## config.mk

```make
export PLATFORM = ihp-sg13g2
export DESIGN_NAME = step_cmd_queue
export DESIGN_NICKNAME = d
export VERILOG_FILES = /design/src/rtl/step_cmd_queue.sv
export SDC_FILE = /design/constraint.sdc
export NUM_CORES = 1
export LEC_CHECK = 0
export BUFFER_PORTS_ARGS = -buffer_cell sg13g2_buf_2
export CAP_MARGIN = 20
export CORE_MARGIN = 20
export CORE_UTILIZATION = 45
export CTS_CLUSTER_DIAMETER = 60
export DETAILED_ROUTE_END_ITERATION = 10
export GPL_ROUTABILITY_DRIVEN = 0
export PLACE_DENSITY = 0.76
export RECOVER_POWER = 50
export SYNTH_ARGS = -nofsm -noshare
export SYNTH_HDL_FRONTEND = slang
export SYNTH_SLANG_ARGS = --single-unit
```

## constraint.sdc

```tcl
create_clock -name clk_i -period 1.5 [get_ports clk_i]
set_input_delay 0.075 -clock clk_i [delete_from_list [all_inputs] [get_ports clk_i]]
set_output_delay 0.075 -clock clk_i [all_outputs]
set_load 0.02 [all_outputs]
```

## src/rtl/step_cmd_queue.sv

```systemverilog
`default_nettype none
// ============================================================================
// Module   : step_cmd_queue
// Brief    : Segment FIFO and one-at-a-time issue sequencer feeding the
//            step-pulse tick generator over a trig/ready handshake.
// Revision : 1.0 - initial release
// ============================================================================
module step_cmd_queue #(
    parameter int DEPTH       = 8,
    parameter int AW          = 3,
    parameter int ACK_TIMEOUT = 4
) (
    input  logic          clk_i,
    input  logic          rst_i,
    input  logic          wr_en_i,
    input  logic [15:0]   wr_step_i,
    input  logic [15:0]   wr_delay_i,
    input  logic          wr_dir_i,
    input  logic          flush_i,
    input  logic          pause_i,
    output logic          full_o,
    output logic          empty_o,
    output logic [AW:0]   count_o,
    output logic          wr_err_o,
    output logic [15:0]   step_o,
    output logic [15:0]   delay_o,
    output logic          dir_o,
    output logic          trig_o,
    input  logic          ready_i,
    output logic          busy_o,
    output logic          done_o,
    output logic          ack_err_o
);

    localparam logic [1:0]  S_IDLE = 2'd0;
    localparam logic [1:0]  S_ACK  = 2'd1;
    localparam logic [1:0]  S_RUN  = 2'd2;

    localparam logic [AW:0] c_depth    = (AW+1)'(DEPTH);
    localparam logic [3:0]  c_ack_last = 4'(ACK_TIMEOUT - 1);

    logic [32:0]   mem_q [DEPTH];

    logic [1:0]    state_q,   state_d;
    logic [AW-1:0] wr_ptr_q,  wr_ptr_d;
    logic [AW-1:0] rd_ptr_q,  rd_ptr_d;
    logic [AW:0]   count_q,   count_d;
    logic          full_q,    full_d;
    logic          empty_q,   empty_d;
    logic [3:0]    timer_q,   timer_d;
    logic [15:0]   step_q,    step_d;
    logic [15:0]   delay_q,   delay_d;
    logic          dir_q,     dir_d;
    logic          trig_q,    trig_d;
    logic          busy_q,    busy_d;
    logic          done_q,    done_d;
    logic          wr_err_q,  wr_err_d;
    logic          ack_err_q, ack_err_d;

    logic          w_push_ok;
    logic          w_wr_bad;
    logic          w_pop;

    // Full is judged on the registered occupancy, so a pop on the same edge
    // never frees room for a push.
    always_comb begin
        w_push_ok = wr_en_i && !full_q && (wr_step_i != 16'd0)
                    && (wr_delay_i >= 16'd2) && !flush_i;
        w_wr_bad  = wr_en_i && !flush_i && !w_push_ok;
        w_pop     = (state_q == S_IDLE) && !empty_q && ready_i
                    && !pause_i && !flush_i;
    end

    always_comb begin
        wr_ptr_d = wr_ptr_q;
        rd_ptr_d = rd_ptr_q;
        count_d  = count_q;
        if (flush_i) begin
            wr_ptr_d = '0;
            rd_ptr_d = '0;
            count_d  = '0;
        end else begin
            if (w_push_ok) begin
                wr_ptr_d = wr_ptr_q + 1'b1;
            end
            if (w_pop) begin
                rd_ptr_d = rd_ptr_q + 1'b1;
            end
            case ({w_push_ok, w_pop})
                2'b10:   count_d = count_q + 1'b1;
                2'b01:   count_d = count_q - 1'b1;
                default: count_d = count_q;
            endcase
        end
        full_d  = (count_d == c_depth);
        empty_d = (count_d == '0);
    end

    always_ff @(posedge clk_i) begin
        if (w_push_ok) begin
            mem_q[wr_ptr_q] <= {wr_dir_i, wr_step_i, wr_delay_i};
        end
    end

    always_ff @(posedge clk_i) begin
        if (rst_i) begin
            state_q <= S_IDLE;
        end else begin
            state_q <= state_d;
        end
    end

    always_comb begin
        state_d = state_q;
        case (state_q)
            S_IDLE: begin
                if (w_pop) begin
                    state_d = S_ACK;
                end
            end
            S_ACK: begin
                if (!ready_i) begin
                    state_d = S_RUN;
                end else if (timer_q == c_ack_last) begin
                    state_d = S_IDLE;
                end
            end
            S_RUN: begin
                if (ready_i) begin
                    state_d = S_IDLE;
                end
            end
            default: state_d = S_IDLE;
        endcase
    end

    always_comb begin
        trig_d    = 1'b0;
        done_d    = 1'b0;
        ack_err_d = 1'b0;
        wr_err_d  = w_wr_bad;
        busy_d    = busy_q;
        step_d    = step_q;
        delay_d   = delay_q;
        dir_d     = dir_q;
        timer_d   = '0;
        case (state_q)
            S_IDLE: begin
                if (w_pop) begin
                    trig_d                   = 1'b1;
                    busy_d                   = 1'b1;
                    {dir_d, step_d, delay_d} = mem_q[rd_ptr_q];
                end
            end
            S_ACK: begin
                timer_d = timer_q + 4'd1;
                if (ready_i && (timer_q == c_ack_last)) begin
                    ack_err_d = 1'b1;
                    busy_d    = 1'b0;
                end
            end
            S_RUN: begin
                if (ready_i) begin
                    busy_d = 1'b0;
                    done_d = (count_q == '0) && !w_push_ok;
                end
            end
            default: begin
                busy_d = 1'b0;
            end
        endcase
    end

    always_ff @(posedge clk_i) begin
        if (rst_i) begin
            wr_ptr_q  <= '0;
            rd_ptr_q  <= '0;
            count_q   <= '0;
            full_q    <= 1'b0;
            empty_q   <= 1'b1;
            timer_q   <= '0;
            step_q    <= 16'd0;
            delay_q   <= 16'd0;
            dir_q     <= 1'b1;
            trig_q    <= 1'b0;
            busy_q    <= 1'b0;
            done_q    <= 1'b0;
            wr_err_q  <= 1'b0;
            ack_err_q <= 1'b0;
        end else begin
            wr_ptr_q  <= wr_ptr_d;
            rd_ptr_q  <= rd_ptr_d;
            count_q   <= count_d;
            full_q    <= full_d;
            empty_q   <= empty_d;
            timer_q   <= timer_d;
            step_q    <= step_d;
            delay_q   <= delay_d;
            dir_q     <= dir_d;
            trig_q    <= trig_d;
            busy_q    <= busy_d;
            done_q    <= done_d;
            wr_err_q  <= wr_err_d;
            ack_err_q <= ack_err_d;
        end
    end

    assign full_o    = full_q;
    assign empty_o   = empty_q;
    assign count_o   = count_q;
    assign wr_err_o  = wr_err_q;
    assign step_o    = step_q;
    assign delay_o   = delay_q;
    assign dir_o     = dir_q;
    assign trig_o    = trig_q;
    assign busy_o    = busy_q;
    assign done_o    = done_q;
    assign ack_err_o = ack_err_q;

endmodule
`default_nettype wire

```

==> run metrics, run 1 <==
outcome=finished clean; DP Area=0.0307 sq mm; CP Capture Type=register; post-synthesis sequential area ratio=57.1%; Sw Ratio=15.0%; total of max-cap violations=0; Clock Path Buffers=3; headroom to the max-slew limit=82.1%; P_leak=1890 nW; Mapped Cells=1039; via count=8881; All-Layer GR Usage=7.60%; full die area=0.0823 sq mm; Peak Freq=701 MHz; total CTS buffers=52; Reg power frac=58.8%; clock root cell=buf_8; vias in the first global route=9851; WP data required=1.69 ns; CTS H-tree depth=3; Ports=83; RSZ-0062 raised after global routing=true; Avg Inst Size Synth=26.4 sq um; num tapcells=0; Netlist cell types=34; Comb pwr share=4.1%; hold path depth=2; max-fanout violation count=0; PwrDens=630 mW/mm^2; Cell Area, Synth=0.0274 sq mm; DRC violations left=0; CP max FO=5; kind of critical path=input pin to register; part of the cycle the worst path needs=95.1%; Net Switching=0.00315 W; Iteration-0 DRC Markers=306; Syn-to-layout area delta=21.3%; Skew-Pair Late Insertion Delay=0.32 ns; post-route ant nets=0; setup_tns=0 ns; largest net degree at the start of global routing=9; Worst Path Arrival=1.61 ns; first-pass GRT wire length=72700 um; Final Setup Violations=0; type of origin of the critical path=input pin; grt total ovfl=0; CTS Sinks=320; Die Span X=287 um; fin nets=1603; final hold violations=0; final WL=47400 um; Slew Limit Fails=0; hold_ws=0.0359 ns; routed len/inst=30.1 um; most frequent cells in the layout=dfrbpq_1 (320), tiehi (320), mux2_1 (265), buf_1 (134), a21oi_1 (71); design area=0.0333 sq mm; Cell Rows=64; CTS tree=done; Slew @ Worst Pin=0.449 ns; die height=287 um; antenna violations before repair=0; starting utilization of the core area=46.0%; Peak VDD IR=10.5 mV; clock power share=37.1%; Yosys reg bits=320; Int Power=0.0178 W; Layout Skew=0.0131 ns; r2r worst-path depth=7; min-delay worst type=input pin to register; final worst path period need=1.43 ns; Vias/cell=5.63; Yosys Warn Count=1; core area=0.0597 sq mm; port bufs=82; share of cells above drive strength 1=12.8%; # diodes=0; Clk pin slew, worst setup/hold paths=0.03 ns; DR pass1 iterations=4; post-DP HPWL=35800 um
synthesized netlist by cell type, drive strengths merged:
cell	instances	area share (%)
nand4	7	0.28
dfrbpq	320	57
mux2	266	18
tiehi	1	0.026
nor3	10	0.36
inv	2	0.040
nand3b	1	0.046
nand3	9	0.30
xor2	5	0.26
mux4	66	9.2
nor4	11	0.52
nor2	54	1.5
nand2b	39	1.3
or2	2	0.066
and2	1	0.033
and3	1	0.046
buf	112	7.1
nand2	43	1.2
nor2b	3	0.099
xnor2	6	0.32
a21oi	71	2.3
a22oi	1	0.040
or4	2	0.11
a21o	2	0.093
o21ai	4	0.13
power by group through the flow:
stage / registers, W / logic [W] / clock network, W
finish: 0.0123 / 0.000851 / 0.00779
global route: 0.0124 / 0.000937 / 0.00816
global placement: 0.0124 / 0.000806 / 0
CTS: 0.0123 / 0.000841 / 0.00785
detailed placement: 0.0124 / 0.000828 / 0
floorplan: 0.0124 / 0.000691 / 0
critical path, stage by stage:
cell and delay [ns]:
buf_1 0.06, nor4_1 0.40, nand4_1 0.23, buf_4 0.13
nand3_1 0.10, buf_1 0.16, mux2_1 0.19, mux2_2 0.16
nor2b_1 0.10
through the flow:
step | util [%] | cells | total power (W) | worst slack [ns]
6_report | 55.8 | 1578 | 0.0210 | 0.0738
5_1_grt | 55.8 | 1578 | 0.0215 | -0.0125
4_1_cts | 55.8 | 1574 | 0.0210 | -0.0443
3_5_place_dp | 51.5 | 1501 | 0.0133 | -0.225
3_3_place_gp | 51.5 | 1501 | 0.0132 | -0.218
2_1_floorplan | - | 1358 | 0.0130 | 0.238
final cells by class:
cell class                      instances  area (sq um)
Fill cell                            2998         26400
Sequential cell                       320         15700
Multi-Input combinational cell        604          9820
Timing Repair Buffer                  264          2960
Clock buffer                           59          2440
Tie cell                              320          2320
Clock inverter                          9          65.3
Inverter                                2          10.9
path summary, 6_finish.rpt:
path,from,to,slack (ns)
max,wr_step_i[2],full_o$_SDFF_PP0_,0.07
min,wr_dir_i,mem_q[5][32]$_DFFE_PP_,0.04
max reg2reg,full_o$_SDFF_PP0_,mem_q[5][14]$_DFFE_PP_,0.11
min reg2reg,timer_q[3]$_SDFF_PP0_,ack_err_o$_SDFF_PP0_,0.29
cells by family (layout without fill, tap and decap cells):
| group | Yosys count | count (layout) | synth area share (%) |
|---|---|---|---|
| compound gates | 78 | 78 | 2.61 |
| xor+xnor | 11 | 11 | 0.582 |
| flops | 320 | 320 | 57.1 |
| buf+inv | 114 | 334 | 7.15 |
| simple gates | 183 | 183 | 5.75 |
| other cells | 1 | 320 | 0.0264 |
| mux | 332 | 332 | 26.8 |
layer usage:
metal | wire length, um | track usage, %
Metal3 | 21300 | 12.5
Metal2 | 25600 | 18.5
Metal5 | 0 | 0
Metal4 | 489 | 0.0158
what timing repair did:
action,4_1_cts,5_1_grt
hold buffers,3,0
setup buffers,2,4
gates resized for setup,0,3
setup endpoints to repair,75,171
hold endpoints to repair,5,0
pin swaps,1,2
sequential cells by signal (all words and copies together) (netlist names), 2 cells and up:
signal,count
mem_q,264
delay_o,16
step_o,16
count_o,4
timer_q,4
rd_ptr_q,3
wr_ptr_q,3
state_q,2
No activity file was read; power rests on OpenSTA's default activity.
==> run 2: changes to the inputs <==
CTS_BUF_LIST = sg13g2_buf_8   (was not set)
REMOVE_ABC_BUFFERS = 1   (was not set)
==> run 2 against run 1 <==
Non-clock buffer count shrank 16. Clock skew shrank 0.0060 ns. Via count shrank 2.4%. Clock power shrank 34%. Power shrank 13%. Register-to-register slack is essentially flat. Critical endpoint is now mem_q[4][3]$_DFFE_PP_. Largest power group unchanged.
==> run metrics, run 2 (synthesis gave the netlist of run 1 again) <==
Slew @ Worst Pin=0.557 ns (+0.108 ns); PwrDens=576 mW/mm^2 (-8.5%); # diodes=0 (unchanged); Slew Limit Fails=0 (unchanged); part of the cycle the worst path needs=96.1% (+0.99 points); Comb pwr share=4.5% (+0.4 points); Reg power frac=67.3% (+8.5 points); final worst path period need=1.44 ns (+0.0148 ns); via count=8670 (-2.4%); total CTS buffers=53 (+1.9%); Syn-to-layout area delta=15.7%; Skew-Pair Late Insertion Delay=0.29 ns (-0.03 ns); core area=0.0597 sq mm (unchanged); crit path cell chain=buf_2 > nor4_1 > nand4_1 > buf_4 > and3_1 > nand2_2 > nor3_2 > buf_1 > buf_1 > mux2_1; DRC violations left=0 (unchanged); die height=287 um (unchanged); CP max-delay cell=nor4_1; min-delay worst type=input pin to register; CP max stage delay=0.48 ns (+0.08 ns); largest net degree at the start of global routing=9 (unchanged); number of cells in the finished layout apart from fillers=1566 (-0.76%); CTS H-tree depth=3 (unchanged); Peak VDD IR=9.13 mV (-13%); Die Span X=287 um (unchanged); Ports=83 (unchanged); filler instances=3172 (+5.8%); register area=0.0157 sq mm (unchanged); Iteration-0 DRC Markers=348 (+14%); placed insts=1491 (-0.67%); full die area=0.0823 sq mm (unchanged); Cell Rows=64 (unchanged); CTS Sinks=320 (unchanged); DR pass1 iterations=4 (unchanged); starting utilization of the core area=46.0% (unchanged); routed len/inst=29.0 um (-3.4%); kind of critical path=input pin to register; max-fanout violation count=0 (unchanged); first-pass GRT wire length=69500 um (-4.5%); CTS tree=done; All-Layer GR Usage=7.23% (-0.37 points); type of origin of the critical path=input pin; clock power share=28.2% (-8.9 points); post-route ant nets=0 (unchanged); Reg with most FFs=mem_q; r2r worst-path depth=6 (-1); clock root cell=buf_8; final worst slack=0.0590 ns (-0.0148 ns); headroom to the max-slew limit=77.8% (-4.3 points); final hold violations=0 (unchanged); setup_tns=0 ns (unchanged); max reg flops=264 (unchanged); WP data required=1.67 ns (-0.02 ns); Post-Place Worst Slack=-0.206 ns (+0.0184 ns); share of cells above drive strength 1=11.3% (-1.5 points); post-DP HPWL=34700 um (-2.9%); grt total ovfl=0 (unchanged); final WL=45500 um (-4.1%); Net Switching=0.00275 W (-13%); Worst Path Arrival=1.61 ns (about the same); Clock Path Buffers=3 (unchanged); Top cell by count, worst path=buf_1; post-layout util=53.2% (-2.6 points); hold_ws=0.0434 ns (+0.00745 ns); Clk pin slew, worst setup/hold paths=0.03 ns (about the same); num tapcells=0 (unchanged); Vias/cell=5.54 (-1.6%); total of max-cap violations=0 (unchanged); port bufs=82 (unchanged); CP Capture Type=register; hold path depth=2 (unchanged); vias in the first global route=9604 (-2.5%); outcome=finished clean; most frequent cells in the layout=dfrbpq_1 (320), tiehi (320), mux2_1 (265), buf_1 (148), buf_8 (79); Peak Freq=694 MHz (-1.0%); Multi-input gate area=0.00983 sq mm (+0.11%); Final Setup Violations=0 (unchanged); Sw Ratio=15.0% (+0.022 points); fin nets=1588 (-0.94%); Layout Skew=0.00713 ns (-0.00595 ns); RSZ-0062 raised after global routing=false; CP max FO=4 (-1); P_leak=1920 nW (+1.5%); antenna violations before repair=0 (unchanged); Int Power=0.0155 W (-13%)
## run 2: per-stage QoR
stage | total power (W) | cell area, sq um
after floorplan | 0.0129 | 27800
after global placement | 0.0132 | 30400
after detailed placement | 0.0132 | 30400
after CTS | 0.0184 | 32000
after global routing | 0.0188 | 31700
final | 0.0183 | 31700
## run 2: power by group through the flow
stage	Combinational (W)	Clock, W	Sequential (W)
3_3_place_gp	0.000803	0	0.0124
5_1_grt	0.000913	0.00553	0.0123
3_5_place_dp	0.000819	0	0.0124
4_1_cts	0.000827	0.00522	0.0123
6_report	0.000828	0.00516	0.0123
2_1_floorplan	0.000586	0	0.0124
## run 2: worst max-delay path, delay by kind of cell
family	cells	cell delay [ns]
buffers and inverters	4	0.45
multiplexers	1	0.15
AND/OR/NAND/NOR	5	0.94
## run 2: timing repair
| action | CTS | global route |
|---|---|---|
| resized for setup | 1 | 3 |
| setup buffers | 2 | 0 |
| pin swaps | 1 | 0 |
| hold buffers | 1 | 0 |
| endpoints found under the setup margin | 42 | 22 |
| hold endpoints to repair | 2 | 0 |
## run 2: metal layers
layer,vias to the layer above,global-route usage (%),wire length [um]
Metal1,4763,-,-
Metal2,3853,17.4,24500
Metal3,52,12.0,20500
Metal4,2,0.0525,405
Metal5,-,0,1
## run 2: final timing paths
| check | from | endpoint | slack, ns |
|---|---|---|---|
| worst min-delay path | wr_delay_i[0] | mem_q[0][0]$_DFFE_PP_ | 0.04 |
| worst min register to register | timer_q[3]$_SDFF_PP0_ | ack_err_o$_SDFF_PP0_ | 0.30 |
| worst max-delay path | wr_step_i[9] | mem_q[4][3]$_DFFE_PP_ | 0.06 |
| worst max register to register | full_o$_SDFF_PP0_ | mem_q[0][18]$_DFFE_PP_ | 0.10 |
## run 2: final cells by class
class,count,share of cell area [%]
sequential,320,49.4
clock buffer,59,4.38
inverter,2,0.0343
tie,320,7.32
multi-input combinational,604,31.0
timing repair buffer,248,7.62
clock inverter,13,0.309
==> run 3: changes to the inputs <==
BUFFER_PORTS_ARGS = -buffer_cell sg13g2_buf_4   (was -buffer_cell sg13g2_buf_2)
==> run 3 against run 2 <==
Cell area rose by 1.1%. Non-clock buffer count did not move. Power fell by 0.58%. Clock skew rose by 0.0022 ns. Critical path depth fell by 3. First-iteration DRC count rose by 9.5%. Largest cell class unchanged. Combinational power rose by 3.7%. Wire length fell by 1.7%. Critical endpoint is now mem_q[3][5]$_DFFE_PP_. Worst hold slack improved by 0.10 ns. Flip-flop and latch count did not move. Highest routed layer is now Metal4. Clock power fell by 3%. Maximum frequency rose by 2.2%.
==> run metrics, run 3 (synthesis gave the netlist of run 1 again) <==
Peak Freq=709 MHz (+2.2%); Slew @ Worst Pin=0.347 ns (-0.210 ns); first-pass GRT wire length=69300 um (-0.21%); Skew-Pair Late Insertion Delay=0.30 ns (about the same); most frequent cells in the layout=dfrbpq_1 (320), tiehi (320), mux2_1 (265), buf_1 (127), buf_8 (79); Multi-input gate area=0.00985 sq mm (+0.18%); Peak VDD IR=8.28 mV (-9.3%); final worst slack=0.0905 ns (+0.0315 ns); worst r2r src=full_o$_SDFF_PP0_; starting utilization of the core area=46.0% (unchanged); crit path cell chain=nor2_2 > buf_1 > nand3_1 > buf_2 > nor3_1 > buf_2 > mux2_1; port bufs=82 (unchanged); max-fanout violation count=0 (unchanged); total of max-cap violations=0 (unchanged); min-delay worst type=input pin to register; post-route ant nets=0 (unchanged); outcome=finished clean; via count=8706 (+0.42%); hold_ws=0.144 ns (+0.101 ns); clock root cell=buf_8; full die area=0.0823 sq mm (unchanged); # diodes=0 (unchanged); critical path's top delay family=buffers and inverters; Cell Rows=64 (unchanged); Iteration-0 DRC Markers=381 (+9.5%); routed len/inst=28.7 um (-1.3%); Slew Limit Fails=0 (unchanged); fin nets=1587 (-0.063%); CP max-delay cell=buf_2; post-DP HPWL=34200 um (-1.7%); die height=287 um (unchanged); max reg flops=264 (unchanged); CTS Sinks=320 (unchanged); vias in the first global route=9725 (+1.3%); Reg with most FFs=mem_q; core area=0.0597 sq mm (unchanged); headroom to the max-slew limit=86.2% (+8.4 points); CTS H-tree depth=3 (unchanged); Syn-to-layout area delta=17.0%; Ports=83 (unchanged); largest net degree at the start of global routing=9 (unchanged); Worst Path Buf+Inv=3 (-1); Top cell by count, worst path=buf_2; r2r worst-path depth=7 (+1); hold path depth=3 (+1); Post-Place Worst Slack=-0.358 ns (-0.152 ns); Vias/cell=5.58 (+0.87%); final worst path period need=1.41 ns (-0.0315 ns); PwrDens=566 mW/mm^2 (-1.7%); Worst Path Arrival=1.58 ns (-0.03 ns); share of cells above drive strength 1=12.4% (+1.1 points); kind of critical path=register to register; final WL=44700 um (-1.7%); flop2flop setup slack=0.09 ns (about the same); filler instances=3088 (-2.6%); CP max stage delay=0.24 ns (-0.24 ns); P_leak=1930 nW (+0.16%); total CTS buffers=52 (-1.9%); Critical R2R Capture=mem_q[3][5]$_DFFE_PP_; CP max FO=8 (+4); num tapcells=0 (unchanged); DRC violations left=0 (unchanged); DR pass1 iterations=4 (unchanged); Die Span X=287 um (unchanged); WP data required=1.68 ns (about the same); Power Total=0.0182 W (-0.58%); Endpoint, Worst Hold=mem_q[5][14]$_DFFE_PP_; RSZ-0062 raised after global routing=true; CP Capture Type=register; final hold violations=0 (unchanged); CTS tree=done; grt total ovfl=0 (unchanged); register area=0.0157 sq mm (unchanged); Clock Path Buffers=3 (unchanged); type of origin of the critical path=register; HP Start=wr_delay_i[14]; Layout Skew=0.00932 ns (+0.00219 ns); part of the cycle the worst path needs=94.0% (-2.1 points); Clk pin slew, worst setup/hold paths=0.03 ns (about the same); antenna violations before repair=0 (unchanged); All-Layer GR Usage=7.18% (-0.055 points); Final Setup Violations=0 (unchanged)
[run 3: worst max-delay path by stage]
stage | from | to | slack, ns | depth (start not counted)
5_1_grt | full_o$_SDFF_PP0_ | mem_q[3][5]$_DFFE_PP_ | -0.008 | 7
2_1_floorplan | full_o$_SDFF_PP0_ | mem_q[0][0]$_DFFE_PP_ | -1.75 | 4
6_report | full_o$_SDFF_PP0_ | mem_q[3][5]$_DFFE_PP_ | 0.09 | 7
3_5_place_dp | wr_step_i[10] | mem_q[2][16]$_DFFE_PP_ | -0.36 | 9
3_3_place_gp | wr_step_i[10] | mem_q[6][3]$_DFFE_PP_ | -0.36 | 9
4_1_cts | full_o$_SDFF_PP0_ | mem_q[1][18]$_DFFE_PP_ | 0.002 | 7
[run 3: cell type report]
| cell class | count | share of cell area, % |
|---|---|---|
| Clock buffer | 57 | 4.19 |
| Inverter | 2 | 0.0339 |
| Timing Repair Buffer | 248 | 8.80 |
| Tie cell | 320 | 7.23 |
| Clock inverter | 8 | 0.237 |
| Multi-Input combinational cell | 604 | 30.7 |
| Sequential cell | 320 | 48.8 |
[run 3: metrics by stage]
stage	util, %	std cells	instance area, sq um	setup TNS [ns]
floorplan	-	1246	27800	-260.73
global placement	51.7	1486	30900	-81.18
global route	53.8	1559	32100	-0.0269
CTS	54.3	1559	32400	0
detailed placement	51.7	1486	30900	-81.91
finish	53.8	1559	32100	0
[run 3: tightest hold or removal path: stages]
cell    delay [ns]
buf_4         0.06
buf_1         0.14
mux2_1        0.14
[run 3: power by group]
part | total [W] | internal [W] | switching (W)
Sequential | 0.0123 | 0.0121 | 0.000167
Combinational | 0.000859 | 0.000493 | 0.000367
Clock | 0.00502 | 0.00284 | 0.00218
[run 3: per-layer routing]
metal	GRT usage (%)	wire length (um)
Metal5	0	0
Metal2	17.5	24200
Metal4	0	404
Metal3	11.8	20100
[run 3: timing repair]
action | in CTS | in global routing
setup buffers | 3 | 0
gates resized for setup | 3 | 5
hold buffers | 5 | 0
endpoints found under the setup margin | 115 | 117
pin swaps | 1 | 0
hold endpoints to repair | 21 | 0
